[src/rtl/sequence_gen_if.sv]
// ============================================================================
// Module      : sequence_gen_if
// Description : Control and strobe/data bundle between the sequence
//               generator and its consumer (memory load stage).
// Revision    : 1.0 - initial release
// ============================================================================
`default_nettype none

interface sequence_gen_if;
    logic       start;
    logic       abort;
    logic       hold;
    logic       load;
    logic [3:0] data_out;
    logic [3:0] step_idx;
    logic       busy;
    logic       done;

    // Generator side: takes run control, produces the strobed sequence
    modport master (
        input  start,
        input  abort,
        input  hold,
        output load,
        output data_out,
        output step_idx,
        output busy,
        output done
    );

    // Consumer side: issues run control, receives the strobed sequence
    modport slave (
        output start,
        output abort,
        output hold,
        input  load,
        input  data_out,
        input  step_idx,
        input  busy,
        input  done
    );
endinterface

`default_nettype wire

[src/rtl/sequence_gen.sv]
// ============================================================================
// Module      : sequence_gen
// Description : Emits SEQ_LEN values of a 4-bit LFSR as one-cycle load
//               strobes separated by GAP_CYCLES idle cycles (stretchable
//               by hold), with abort, done pulse and async reset.
// Revision    : 1.0 - initial release
// ============================================================================
`default_nettype none

module sequence_gen #(
    parameter int         SEQ_LEN    = 8,
    parameter int         GAP_CYCLES = 4,
    parameter logic [3:0] SEED       = 4'b1001
) (
    input  wire logic     clk,
    input  wire logic     rst,
    sequence_gen_if.master bus
);

    // An all-zero LFSR would lock up, so a zero seed is promoted to 1
    localparam logic [3:0] SEED_INIT = (SEED == 4'b0000) ? 4'b0001 : SEED;
    localparam logic [3:0] LAST_STEP = 4'(SEQ_LEN - 1);
    localparam logic [3:0] GAP_INIT  = 4'(GAP_CYCLES);

    typedef enum logic [1:0] {
        IDLE = 2'd0,
        EMIT = 2'd1,
        GAP  = 2'd2,
        DONE = 2'd3
    } state_t;

    state_t     state, state_nxt;
    logic [3:0] lfsr, lfsr_nxt;
    logic [3:0] gap_cnt, gap_nxt;
    logic [3:0] step, step_nxt;
    logic       load, load_nxt;
    logic       busy, busy_nxt;
    logic       done, done_nxt;
    logic [3:0] data_out, data_nxt;
    logic [3:0] step_idx, idx_nxt;
    logic [3:0] lfsr_adv;

    assign lfsr_adv = {lfsr[2:0], lfsr[3] ^ lfsr[2]};

    // Next-state and next-output decode; outputs are computed one cycle
    // ahead so that every port is driven straight from a flop
    always_comb begin
        state_nxt = state;
        lfsr_nxt  = lfsr;
        gap_nxt   = gap_cnt;
        step_nxt  = step;
        load_nxt  = 1'b0;
        busy_nxt  = 1'b0;
        done_nxt  = 1'b0;
        data_nxt  = data_out;
        idx_nxt   = step_idx;
        case (state)
            IDLE: begin
                if (bus.start && !bus.abort) begin
                    state_nxt = EMIT;
                    lfsr_nxt  = SEED_INIT;
                    step_nxt  = 4'd0;
                    load_nxt  = 1'b1;
                    busy_nxt  = 1'b1;
                    data_nxt  = SEED_INIT;
                    idx_nxt   = 4'd0;
                end
            end
            EMIT: begin
                if (bus.abort) begin
                    state_nxt = IDLE;
                end else begin
                    lfsr_nxt = lfsr_adv;
                    if (step == LAST_STEP) begin
                        state_nxt = DONE;
                        done_nxt  = 1'b1;
                    end else begin
                        state_nxt = GAP;
                        gap_nxt   = GAP_INIT;
                        step_nxt  = step + 4'd1;
                        busy_nxt  = 1'b1;
                    end
                end
            end
            GAP: begin
                if (bus.abort) begin
                    state_nxt = IDLE;
                end else begin
                    busy_nxt = 1'b1;
                    if (!bus.hold) begin
                        if (gap_cnt == 4'd1) begin
                            state_nxt = EMIT;
                            gap_nxt   = 4'd0;
                            load_nxt  = 1'b1;
                            data_nxt  = lfsr;
                            idx_nxt   = step;
                        end else begin
                            gap_nxt = gap_cnt - 4'd1;
                        end
                    end
                end
            end
            DONE: begin
                state_nxt = IDLE;
            end
            default: begin
                state_nxt = IDLE;
            end
        endcase
    end

    // State and output registers, cleared immediately on reset
    always_ff @(posedge clk or posedge rst) begin
        if (rst) begin
            state    <= IDLE;
            lfsr     <= SEED_INIT;
            gap_cnt  <= 4'd0;
            step     <= 4'd0;
            load     <= 1'b0;
            busy     <= 1'b0;
            done     <= 1'b0;
            data_out <= 4'd0;
            step_idx <= 4'd0;
        end else begin
            state    <= state_nxt;
            lfsr     <= lfsr_nxt;
            gap_cnt  <= gap_nxt;
            step     <= step_nxt;
            load     <= load_nxt;
            busy     <= busy_nxt;
            done     <= done_nxt;
            data_out <= data_nxt;
            step_idx <= idx_nxt;
        end
    end

    assign bus.load     = load;
    assign bus.busy     = busy;
    assign bus.done     = done;
    assign bus.data_out = data_out;
    assign bus.step_idx = step_idx;

endmodule

`default_nettype wire

[src/flat_wrapper.sv]
// flat-port wrapper written by rule: the top's interface ports become plain ports
module sequence_gen_flat 
#(
    parameter int         SEQ_LEN    = 8,
    parameter int         GAP_CYCLES = 4,
    parameter logic [3:0] SEED       = 4'b1001
)
  (clk, rst, bus_start, bus_abort, bus_hold, bus_load, bus_data_out, bus_step_idx, bus_busy, bus_done);
  sequence_gen_if bus_i ();
  input  wire logic clk;
  input  wire logic rst;
  input wire logic [$bits(bus_i.start)-1:0] bus_start;
  input wire logic [$bits(bus_i.abort)-1:0] bus_abort;
  input wire logic [$bits(bus_i.hold)-1:0] bus_hold;
  output wire logic [$bits(bus_i.load)-1:0] bus_load;
  output wire logic [$bits(bus_i.data_out)-1:0] bus_data_out;
  output wire logic [$bits(bus_i.step_idx)-1:0] bus_step_idx;
  output wire logic [$bits(bus_i.busy)-1:0] bus_busy;
  output wire logic [$bits(bus_i.done)-1:0] bus_done;
  assign bus_i.start = bus_start;
  assign bus_i.abort = bus_abort;
  assign bus_i.hold = bus_hold;
  assign bus_load = bus_i.load;
  assign bus_data_out = bus_i.data_out;
  assign bus_step_idx = bus_i.step_idx;
  assign bus_busy = bus_i.busy;
  assign bus_done = bus_i.done;
  sequence_gen #(.SEQ_LEN(SEQ_LEN), .GAP_CYCLES(GAP_CYCLES), .SEED(SEED)) u_core (.clk(clk), .rst(rst), .bus(bus_i));
endmodule
[config.mk]
export PLATFORM = ihp-sg13g2
export DESIGN_NAME = sequence_gen_flat
export DESIGN_NICKNAME = d
export VERILOG_FILES = /design/src/rtl/sequence_gen_if.sv /design/src/rtl/sequence_gen.sv /design/src/flat_wrapper.sv
export SDC_FILE = /design/constraint.sdc
export NUM_CORES = 1
export LEC_CHECK = 0
export BUFFER_PORTS_ARGS = -buffer_cell sg13g2_buf_2
export CAP_MARGIN = 20
export CORE_AREA = 20 20 83 86
export DETAILED_ROUTE_END_ITERATION = 8
export DIE_AREA = 0 0 103 106
export HOLD_SLACK_MARGIN = 0.08
export PLACE_DENSITY = 0.78
export SLEW_MARGIN = 40
export SYNTH_ARGS = -nofsm -noshare
export SYNTH_HDL_FRONTEND = slang
export SYNTH_SLANG_ARGS = --single-unit
export TNS_END_PERCENT = 10
[constraint.sdc]
create_clock -name clk -period 2.35 [get_ports clk]
set_input_delay 0.235 -clock clk [delete_from_list [all_inputs] [get_ports clk]]
set_output_delay 0.235 -clock clk [all_outputs]
set_load 0.005 [all_outputs]
[Yosys cells after proc, flatten, opt, wreduce, memory -nomap -nowiden]
Cells that the tools add are included.
Widths: inputs -> output; s select.
Storage, ports and cells
  register bits: 25
  bits in latches: 0
  RAM bits: 0
  ROM bits: 0
  input bits: 5
  logic and storage cells: 76
  memories: 0
Operators by class
  add/subtract/negate cells: 2
  multiply operators: 0
  div/mod/pow operators: 0
  $lt $le $gt $ge: 0
  equal/unequal tests: 13
  shift operators: 0
  multiplexer cells: 40
  bitwise logic cells: 1
  reduce and logical (&&, ||, !) cells: 11
Operator list (number)
  $mux 4: 16
  $pmux 4 s2: 5
  $mux 1: 11
  $mux 2: 5
  $reduce_and 5->1: 2
  $ne 2x2->1 const B: 4
  $pmux 2 s4: 1
  $reduce_and 3->1: 2
  $reduce_bool 2->1: 3
  $add 4x1->4 const B: 1
  $eq 2x2->1 const B: 2
  $eq 4x1->1 const B: 1
  $eq 4x3->1 const B: 1
  $ne 2x1->1 const B: 2
  $reduce_and 4->1: 1
  $sub 4x1->4 const B: 1
  $ne 3x2->1 const B: 1
  $ne 3x3->1 const B: 1
  $pmux 1 s3: 1
  $eq 2x1->1 const B: 1
  $logic_not 2->1: 1
  $pmux 1 s2: 1
  $logic_and 1x1->1: 1
  $logic_not 1->1: 1
  $xor 1x1->1: 1

[Logic depth before layout (Yosys ltp)]
Gate-level depths: netlist of run 1.
  depth after elaboration: 5
  gate-level depth with buffers: 5

[Worst setup path after synthesis of run 1]
OpenSTA, ideal clock, no wires.
  path type: input -> register
  start point: in bus_abort
  end point: reg u_core.step_idx[0], in the netlist u_core.bus.step_idx[0]
  arrival time: 0.799 ns
  slack: 1.424 ns
  cell stages on the path: 5
  buffers on the path: 1
  cell sequence: nor3_1 > and4_1 > buf_4 > nand2_1 > o21ai_1
On the way
  cells in the longest elaborated chain, start to end: 4
RTL lines
  start, declared: line flat_wrapper.sv:13  | input wire logic [$bits(bus_i.abort)-1:0] bus_abort;
  $logic_not 1->1: line sequence_gen.sv:59  | if (bus.start && !bus.abort) begin
  $logic_and 1x1->1: line sequence_gen.sv:59
  $ne 2x1->1 (no line)
  $reduce_and 5->1 (no line) (*)
  end signal, assigned: line sequence_gen.sv:133  | step_idx <= idx_nxt;
  end, declared: line sequence_gen.sv:40  | logic [3:0] step_idx, idx_nxt;
Every way passes the cells marked *; elsewhere a longest branch is shown, timed or not.
A chain may end at the register's enable or synchronous reset.

[Final worst setup path of run 1]
  start point: reg u_core.state[0]
  end point: reg u_core.gap_cnt[3]
On the way
  cells in the longest elaborated chain, start to end: 3
RTL lines
  start, declared: line sequence_gen.sv:32  | state_t state, state_nxt;
  start signal, assigned: line sequence_gen.sv:125  | state <= state_nxt;
  $eq 2x1->1 / $eq 2x2->1 (equally long branches): line sequence_gen.sv:57  | case (state)
  $ne 2x2->1 (no line) / $reduce_bool 2->1 (equally long branches)
  $reduce_and 5->1 (no line)
  end signal, assigned: line sequence_gen.sv:127  | gap_cnt <= gap_nxt;
  end, declared: line sequence_gen.sv:34  | logic [3:0] gap_cnt, gap_nxt;
Parallel ways exist; a longest one is shown, timed or not.

==> out/summary.txt, run 1 <==
Max Root-Sink Buffers - 2
post-CTS setup repair buffer count - 0
Tapcell Cnt - 0
HP Class - in -> reg
unique cell type count in the Yosys netlist - 25
I/O Pins - 16
standard-cell rows - 16
clock root cell - buf_2
Worst EP required - 2.44 ns
Period Utilization, post-route - 0.478
WP data arrival - 1.22 ns
routability cong. - 0.484
Routed Wire Length - 3180 µm
Die Height - 106 µm
post-route ant nets - 0
H-tree depth - 2
# diodes - 0
first-pass GRT wire length - 5440 µm
# clock sinks - 25
maxcap violations - 0
largest cells by area after synthesis - dfrbpq_1 (58%), o21ai_1 (6.9%), nand2_1 (5.5%), a21oi_1 (3.4%), nand2b_1 (3.0%)
largest net degree at the start of global routing - 9
share of the synthesized area in the top cell type - 0.579
Avg Cell Area, Syn - 17.3 µm²
Synth area leader - dfrbpq_1
Core Area - 0.00377 mm²
syn nets - 127
Vias - 901
DP HPWL - 2430 µm
Avg WL per Cell - 21.7 µm
vias per std cell - 6.13
Starting DRT DRC Count - 79
Clk Latency, worst-skew pair - 0.21 ns
Total GRT Usage - 0.0450
First-pass DRT Iterations - 4
Worst Tran Pin Value - 0.329 ns
routed wl Metal4 - 38 µm
post-synthesis sequential area ratio - 0.579
Slew Limit Fails - 0
peak supply drop - 1.70 mV
Synth Instances - 122
critical path class - reg -> reg
nets - 151
DR WL Metal3 - 1450 µm
vias in the first global route - 944
Port Buf Inserts - 15
clk_skew - 0.0161 ns
Final Hold Fails - 0
Resized Gates After CTS - 0
leakage - 99.4 nW
setup TNS - 0 ns
Worst Setup End Kind - flop
grt total ovfl - 0
share of post-route cells with drive strength above 1 - 0.150
CP startpoint kind - flop
outcome - finished clean
Metal2 WL - 1700 µm
crit path max fanout - 8
slew margin rel. - 0.869
DIE WIDTH - 103 µm
post-synthesis sequential element count - 25
CTS tree - done
Main synth FF type - dfrbpq_1
# setup viols final - 0
fmax - 890 MHz
Starting Density - 0.560
hold_buf cts - 0
Synth warnings - 1
Mapped Area - 0.00211 mm²
clock slew at reported path FFs - 0.09 ns
die area - 0.0109 mm²
power density cells - 360 mW/mm²
max-fanout violation count - 0
Final Cell Area - 0.00230 mm²
RSZ-0062 raised after global routing - false
initial antenna violation count - 0
Period minus WS final - 1.12 ns
DRC Markers - 0
total CTS buffers - 5
Area after DPL - 0.00224 mm²
Layout area overhead - 8.84%
[report_power, final]
group | switching (mW) | total [mW] | internal (mW)
Combinational | 0.0371 | 0.0674 | 0.0302
Sequential | 0.0190 | 0.624 | 0.605
Clock | 0.0889 | 0.136 | 0.0467
[final cells by class]
| cell class | count | area [µm²] |
|---|---|---|
| fillers | 208 | 1470 |
| flip-flops and latches | 25 | 1220 |
| multi-input cells | 86 | 797 |
| repair buffers | 21 | 180 |
| clock buffers | 5 | 45.4 |
| inverters | 7 | 38.1 |
| clock inverters | 3 | 16.3 |
[state kept, by name (all words and copies together) (netlist names)]
name	flops
u_core.bus.done	1
u_core.bus.busy	1
u_core.state	2
u_core.bus.step_idx	4
u_core.gap_cnt	4
u_core.bus.data_out	4
u_core.step	4
u_core.bus.load	1
u_core.lfsr	4
[worst max-delay path, stage by stage, from the launching register on]
cell	delay, ns
dfrbpq_1	0.22
buf_1	0.15
nor4_2	0.25
nand3_1	0.17
and2_1	0.11
a21o_1	0.11
[per-layer routing]
| layer | global-route usage | part of all wire | vias up |
|---|---|---|---|
| Metal3 | 0.0704 | 0.45 | 9 |
| Metal1 | - | - | 484 |
| Metal5 | 0 | 0 | - |
| Metal2 | 0.116 | 0.53 | 408 |
| Metal4 | 0 | 0.012 | 0 |
[layout by cell type (no fill, tap or decap), drive strengths merged, types with 2 or more instances in the layout]
cell type  count
nor4           2
buf           26
nand4          2
nor2b          7
nand2b         7
nand3          5
nor2           6
a21oi          8
a21o           3
o21ai         16
nand2         16
dfrbpq        25
nor3           7
inv           10
a22oi          2
[per-stage QoR]
| stage | power (mW) | worst slack (ns) | cells | util | hold slack, ns |
|---|---|---|---|---|---|
| 2_1_floorplan | 0.685 | 1.42 | 122 | - | 0.264 |
| 3_3_place_gp | 0.701 | 1.19 | 139 | 0.593 | 0.275 |
| 3_5_place_dp | 0.703 | 1.12 | 139 | 0.593 | 0.280 |
| 4_1_cts | 0.830 | 1.24 | 147 | 0.610 | 0.195 |
| 5_1_grt | 0.857 | 1.14 | 147 | 0.610 | 0.190 |
| 6_report | 0.827 | 1.23 | 147 | 0.610 | 0.196 |
[final timing paths]
kind | from | to | slack [ns] | cells after the start
max | u_core.state[0] | u_core.gap_cnt[3] | 1.23 | 5
min reg2reg | u_core.bus.step_idx[3] | u_core.bus.step_idx[3] | 0.30 | 2
min | bus_abort | u_core.bus.done | 0.20 | 2
min in group asynchronous | rst | u_core.gap_cnt[0] | 0.26 | 2
max reg2reg | u_core.state[0] | u_core.gap_cnt[3] | 1.23 | 5
max in group asynchronous | rst | u_core.bus.step_idx[0] | 1.56 | 4
[cells in the mapped netlist, types with 2 or more instances]
| master | n |
|---|---|
| nand4_1 | 2 |
| nand3_1 | 5 |
| a21oi_1 | 8 |
| inv_1 | 7 |
| o21ai_1 | 16 |
| a21o_1 | 3 |
| nand2b_1 | 7 |
| nor2_1 | 6 |
| nor2b_1 | 6 |
| dfrbpq_1 | 25 |
| a22oi_1 | 2 |
| nand2_1 | 16 |
| nor3_1 | 7 |
[logic make-up after synthesis]
group                     synth area share
and+or+nand+nor                      0.232
AOI/OAI and AO/OA                    0.131
DFF                                  0.579
buffers and inverters               0.0438
xor gates and xnor gates            0.0137
Note: power is estimated with default switching activity, not from simulation.
==> inputs of run 2 (changes only) <==
--- a/config.mk
+++ b/config.mk
@@ -7,11 +7,11 @@
 export LEC_CHECK = 0
 export BUFFER_PORTS_ARGS = -buffer_cell sg13g2_buf_2
 export CAP_MARGIN = 20
-export CORE_AREA = 20 20 83 86
+export CORE_MARGIN = 20
+export CORE_UTILIZATION = 50
 export DETAILED_ROUTE_END_ITERATION = 8
-export DIE_AREA = 0 0 103 106
 export HOLD_SLACK_MARGIN = 0.08
-export PLACE_DENSITY = 0.78
+export PLACE_DENSITY = 0.75
 export SLEW_MARGIN = 40
 export SYNTH_ARGS = -nofsm -noshare
 export SYNTH_HDL_FRONTEND = slang
==> constraint.sdc (replaced) <==
create_clock -name clk -period 0.91 [get_ports clk]
set_input_delay 0.091 -clock clk [delete_from_list [all_inputs] [get_ports clk]]
set_output_delay 0.091 -clock clk [all_outputs]
set_load 0.005 [all_outputs]
==> run 2 against run 1 <==
  * The flow now finishes with violations (negative setup slack)
  * First-iteration DRC count fell by 20%
  * Sequential power rose to 2.6 times the previous value
  * Via count increased by 18%
==> out/summary.txt, run 2 (same netlist as run 1, synthesis figures left out) <==
standard-cell rows - 16 (unchanged)
critical path class - reg -> reg
hold-critical path endpoint - u_core.state[0]
Total GRT Usage - 0.0530 (+0.00802)
Comb pwr share - 0.126 (+0.045)
clock root cell - buf_2
clk_skew - 0.0133 ns (-0.00283 ns)
Clk Latency, worst-skew pair - 0.21 ns (about the same)
Max Root-Sink Buffers - 2 (unchanged)
DRC Markers - 0 (unchanged)
routability cong. - 0.488 (+0.83%)
Vias - 1065 (+18%)
Period minus WS final - 0.936 ns (-0.188 ns)
post-route ant nets - 0 (unchanged)
Min-Delay Startpoint - bus_start
share of post-route cells with drive strength above 1 - 0.282 (+0.133)
Port Buf Inserts - 15 (unchanged)
die area - 0.0110 mm² (+1.0%)
clock slew at reported path FFs - 0.08 ns (about the same)
fmax - 1070 MHz (+20%)
failing checks - negative setup slack
power density cells - 839 mW/mm² (+130%)
WP data arrival - 1.02 ns (-0.20 ns)
Slew Limit Fails - 0 (unchanged)
most frequent cells in the layout - buf_2 (29), buf_1 (21), dfrbpq_1 (21)
Clk pwr share - 0.158 (-0.006)
Core Area - 0.00392 mm² (+3.8%)
max-fanout violation count - 0 (unchanged)
Layout area overhead - 26.4%
First-pass DRT Iterations - 4 (unchanged)
stages on the worst setup path - 6 (+1)
initial antenna violation count - 0 (unchanged)
part of the power in registers - 0.717 (-0.038)
Die Height - 105 µm (-0.92%)
outcome - finished, violations left
vias in the first global route - 1036 (+9.7%)
Final Hold Fails - 0 (unchanged)
peak supply drop - 7.39 mV (+330%)
RSZ-0062 raised after global routing - true
largest net degree at the start of global routing - 9 (unchanged)
commonest non-fill, non-tap cell in the layout - buf_2
origin of the critical flop-to-flop path - u_core.state[0]
Avg WL per Cell - 23.5 µm (+8.5%)
Critical Path Max Stage Delay - 0.22 ns (-0.03 ns)
delay-heaviest family, CP - simple AND/OR/NAND/NOR gates
first-pass GRT wire length - 6240 µm (+15%)
critical-path cell list - buf_8 > nor4_2 > nand3_1 > buf_2 > nor2_2 > a21o_1
H-tree depth - 2 (unchanged)
vias per std cell - 6.02 (-1.8%)
Worst Hold Depth - 4 (+2)
grt total ovfl - 0 (unchanged)
DP Worst Slack - -0.0672 ns (-1.19 ns)
CP startpoint kind - flop
Slowest cell on crit path - dfrbpq_2
HP Class - in -> reg
maxcap violations - 0 (unchanged)
I/O Pins - 16 (unchanged)
switching power - 0.417 mW (+190%)
CP Buf/Inv Count - 2 (+1)
Worst Setup End Kind - flop
# diodes - 0 (unchanged)
sw frac - 0.186 (+0.0106)
Hold WS - 0.198 ns (+0.00266 ns)
slew margin rel. - 0.916 (+0.0476)
DIE WIDTH - 105 µm (+2.0%)
Starting Density - 0.539 (-0.0207)
total CTS buffers - 5 (unchanged)
Tapcell Cnt - 0 (unchanged)
Period Utilization, post-route - 1.03 (+0.550)
reg2reg setup slack - -0.03 ns (-1.25 ns)
Starting DRT DRC Count - 63 (-20%)
Routed Wire Length - 4160 µm (+31%)
R2R depth - 6 (+1)
DP HPWL - 3030 µm (+25%)
crit path max fanout - 7 (-1)
Worst Tran Pin Value - 0.210 ns (-0.119 ns)
Worst EP required - 1.00 ns (-1.44 ns)
setup slack after layout - -0.0257 ns (-1.25 ns)
R2R Path End - u_core.gap_cnt[3]
CTS tree - done
# clock sinks - 25 (unchanged)
leakage - 90.9 nW (-8.5%)
# setup viols final - 3 (+3)
nets - 181 (+20%)
internal power - 1.82 mW (+170%)
## run 2: repair_timing
item / in CTS / in global routing
pin swaps: 1 / 7
endpoints found under the hold margin: 0 / 0
hold buffers: 0 / 0
setup buffers: 1 / 2
gates resized for setup: 9 / 12
endpoints found under the setup margin: 14 / 20
gates cloned: 0 / 0
## run 2: power by group through the flow
stage	registers [mW]	clock network [mW]	logic, mW
after CTS	1.60	0.362	0.267
final	1.61	0.353	0.282
after global routing	1.61	0.403	0.308
after global placement	1.62	0	0.245
after floorplan	1.63	0	0.138
after detailed placement	1.63	0	0.256
## run 2: routing by layer
layer / global-route usage / share of wire / wire length, µm
Metal3: 0.0790 / 0.40 / 1680
Metal2: 0.141 / 0.55 / 2300
Metal5: 0 / 0 / 0
Metal4: 0 / 0.043 / 179
## run 2: metrics by stage
stage / TNS, ns / std cells / power [mW] / cell area (µm²) / utilization
after floorplan: 0 / 122 / 1.77 / 2110 / -
after global placement: 0 / 166 / 1.87 / 2510 / 0.640
after detailed placement: -0.119 / 166 / 1.88 / 2510 / 0.640
after CTS: 0 / 175 / 2.23 / 2620 / 0.668
after global routing: -0.416 / 177 / 2.32 / 2670 / 0.682
final: -0.0339 / 177 / 2.24 / 2670 / 0.682
## run 2: worst max-delay path by stage
stage / startpoint / to / slack (ns)
finish: u_core.state[0] / u_core.gap_cnt[3] / -0.03
global placement: bus_abort / u_core.bus.data_out[3] / 0.01
detailed placement: u_core.state[0] / u_core.bus.data_out[0] / -0.07
CTS: u_core.state[1] / u_core.bus.data_out[0] / 0.002
floorplan: u_core.state[0] / u_core.bus.step_idx[0] / 0.04
global route: u_core.step[1] / u_core.gap_cnt[0] / -0.06
## run 2: worst reg2reg max path, delay by kind of cell, from the launching register on
family	cells	stage delay [ns]
AO/OA/AOI/OAI	1	0.07
buffers and inverters	2	0.20
flip-flops	1	0.22
AND/OR/NAND/NOR	3	0.32
## run 2: layout make-up
type / count / area (µm²)
multi-input cells: 86 / 838
repair buffers: 51 / 503
clock inverters: 3 / 16.3
inverters: 7 / 38.1
fillers: 203 / 1250
clock buffers: 5 / 45.4
flip-flops and latches: 25 / 1230
==> inputs of run 3 (changes only) <==
--- a/config.mk
+++ b/config.mk
@@ -5,13 +5,14 @@
 export SDC_FILE = /design/constraint.sdc
 export NUM_CORES = 1
 export LEC_CHECK = 0
-export BUFFER_PORTS_ARGS = -buffer_cell sg13g2_buf_2
 export CAP_MARGIN = 20
 export CORE_MARGIN = 20
-export CORE_UTILIZATION = 50
+export CORE_UTILIZATION = 54
 export DETAILED_ROUTE_END_ITERATION = 8
+export DONT_BUFFER_PORTS = 1
+export GPL_ROUTABILITY_DRIVEN = 0
 export HOLD_SLACK_MARGIN = 0.08
-export PLACE_DENSITY = 0.75
+export PLACE_DENSITY = 0.76
 export SLEW_MARGIN = 40
 export SYNTH_ARGS = -nofsm -noshare
 export SYNTH_HDL_FRONTEND = slang
==> run 3 against run 2 <==
  * The run still ends with negative setup slack unresolved
  * Power decreased by 1.5%
  * Fmax increased by 1.7%
  * Sequential power about the same
  * Count of clock-buffer cells in the layout unchanged
  * Final area decreased by 7.9%
  * Critical path depth decreased by 2
  * Setup slack improved by 0.016 ns
  * Routed wire length decreased by 16%
  * First-iteration DRC count increased by 29%
  * Global-route usage decreased by 0.34 points
  * Non-clock buffer count decreased by 19
  * Critical path type unchanged
  * Highest routed layer unchanged
==> out/summary.txt, run 3 (same netlist as run 1, synthesis figures left out) <==
setup TNS - -0.0111 ns (+0.0228 ns)
first-pass GRT wire length - 5850 µm (-6.2%)
power density cells - 897 mW/mm² (+7.0%)
Worst Setup End Kind - flop
# clock sinks - 25 (unchanged)
failing checks - negative setup slack
standard-cell rows - 15 (-1)
Avg WL per Cell - 22.2 µm (-5.7%)
# setup viols final - 2 (-1)
Period Utilization, post-route - 1.01 (-0.0172)
critical-path cell list - nand3_1 > o21ai_1 > nand2b_1 > a21o_1
Comb pwr share - 0.116 (-0.010)
internal power - 1.82 mW (-0.36%)
peak supply drop - 9.58 mV (+30%)
Final Hold Fails - 0 (unchanged)
area of the multi-input gates - 816 µm² (-2.6%)
Vias - 946 (-11%)
Starting Density - 0.597 (+0.0581)
Slew Limit Fails - 0 (unchanged)
DP HPWL - 2540 µm (-16%)
clk_skew - 0.0139 ns (+0.000604 ns)
HP Class - in -> reg
First-pass DRT Iterations - 4 (unchanged)
Layout area overhead - 16.4%
Total GRT Usage - 0.0496 (-0.00340)
Worst EP required - 1.01 ns (about the same)
DRC Markers - 0 (unchanged)
CTS tree - done
Max Root-Sink Buffers - 2 (unchanged)
Worst Hold Depth - 4 (unchanged)
Port Buf Inserts - 0 (-15)
# fillers - 169 (-17%)
R2R depth - 4 (-2)
switching power - 0.389 mW (-6.7%)
clock slew at reported path FFs - 0.08 ns (about the same)
H-tree depth - 2 (unchanged)
Period minus WS final - 0.920 ns (-0.0157 ns)
hold-critical path endpoint - u_core.bus.busy
post-route ant nets - 0 (unchanged)
Routed Wire Length - 3500 µm (-16%)
Die Height - 103 µm (-2.3%)
max-fanout violation count - 0 (unchanged)
Clk Latency, worst-skew pair - 0.20 ns (about the same)
die area - 0.0105 mm² (-4.6%)
total CTS buffers - 5 (unchanged)
Core Area - 0.00354 mm² (-9.7%)
Worst Tran Pin Value - 0.219 ns (+0.00852 ns)
crit path max fanout - 4 (-3)
R2R Path End - u_core.gap_cnt[3]
share of post-route cells with drive strength above 1 - 0.152 (-0.131)
largest net degree at the start of global routing - 9 (unchanged)
Critical Path Max Stage Delay - 0.21 ns (about the same)
origin of the critical flop-to-flop path - u_core.step[2]
Final Power - 2.21 mW (-1.5%)
fmax - 1090 MHz (+1.7%)
DP Worst Slack - -0.0595 ns (+0.00771 ns)
commonest non-fill, non-tap cell in the layout - dfrbpq_1
Starting DRT DRC Count - 81 (+29%)
part of the power in registers - 0.725 (+0.008)
nets - 162 (-10%)
most frequent cells in the layout - dfrbpq_1 (23), buf_1 (19), nand2_1 (16), o21ai_1 (16), buf_2 (11)
I/O Pins - 16 (unchanged)
leakage - 81.1 nW (-11%)
grt total ovfl - 0 (unchanged)
setup slack after layout - -0.0101 ns (+0.0157 ns)
Tapcell Cnt - 0 (unchanged)
maxcap violations - 0 (unchanged)
outcome - finished, violations left
vias per std cell - 5.99 (-0.49%)
sw frac - 0.176 (-0.00973)
DIE WIDTH - 103 µm (-2.3%)
initial antenna violation count - 0 (unchanged)
# diodes - 0 (unchanged)
Register Area - 0.00123 mm² (-0.29%)
vias in the first global route - 979 (-5.5%)
CP startpoint kind - flop
WP data arrival - 1.02 ns (about the same)
clock root cell - buf_2
RSZ-0062 raised after global routing - true
Clk pwr share - 0.159 (about the same)
slew margin rel. - 0.913 (-0.00340)
Slowest cell on crit path - dfrbpq_1
reg2reg setup slack - -0.01 ns (+0.02 ns)
Min-Delay Startpoint - bus_start
critical path class - reg -> reg
run 3: per-stage QoR:
stage          instance area, µm²  instances  hold slack, ns   util
5_1_grt                      2460        158           0.116  0.695
2_1_floorplan                2110        122           0.144      -
4_1_cts                      2410        156           0.100  0.681
3_5_place_dp                 2240        140           0.150  0.634
6_report                     2460        158           0.112  0.695
3_3_place_gp                 2240        140           0.148  0.634
run 3: how the worst max path moves through the flow:
| stage | start | end | slack, ns |
|---|---|---|---|
| 5_1_grt | u_core.gap_cnt[0] | u_core.gap_cnt[1] | -0.08 |
| 3_3_place_gp | u_core.state[0] | u_core.bus.data_out[3] | -0.01 |
| 2_1_floorplan | u_core.state[0] | u_core.bus.step_idx[0] | 0.04 |
| 4_1_cts | u_core.step[0] | u_core.gap_cnt[3] | -0.001 |
| 3_5_place_dp | u_core.state[0] | u_core.bus.step_idx[0] | -0.06 |
| 6_report | u_core.step[2] | u_core.gap_cnt[3] | -0.01 |
run 3: critical path: cells and delay by family, from the launching register on:
kind | cells | cell delay (ns)
flip-flops | 1 | 0.21
AO/OA/AOI/OAI | 2 | 0.31
AND/OR/NAND/NOR | 2 | 0.29
run 3: routing by layer:
metal,track usage,wire length (µm),vias to the layer above
Metal5,0,0,-
Metal4,0.000914,62,0
Metal3,0.0776,1520,17
Metal2,0.126,1920,422
Metal1,-,-,507
run 3: what timing repair did:
action | in CTS | in global routing
pin swaps | 9 | 4
gates cloned | 0 | 0
gates resized for setup | 5 | 8
setup endpoints to repair | 12 | 23
hold endpoints to repair | 3 | 0
setup buffers | 6 | 2
hold buffers | 2 | 0
run 3: power groups by stage:
stage / Clock [mW] / Sequential [mW] / Combinational (mW)
2_1_floorplan: 0 / 1.63 / 0.138
3_5_place_dp: 0 / 1.62 / 0.209
6_report: 0.351 / 1.60 / 0.257
3_3_place_gp: 0 / 1.62 / 0.204
5_1_grt: 0.398 / 1.60 / 0.284
4_1_cts: 0.359 / 1.59 / 0.236
run 3: layout make-up:
type / instances / area share
Sequential cell: 25 / 0.499
Clock buffer: 5 / 0.0184
Clock inverter: 3 / 0.00664
Multi-Input combinational cell: 86 / 0.332
Inverter: 7 / 0.0155
Timing Repair Buffer: 32 / 0.128
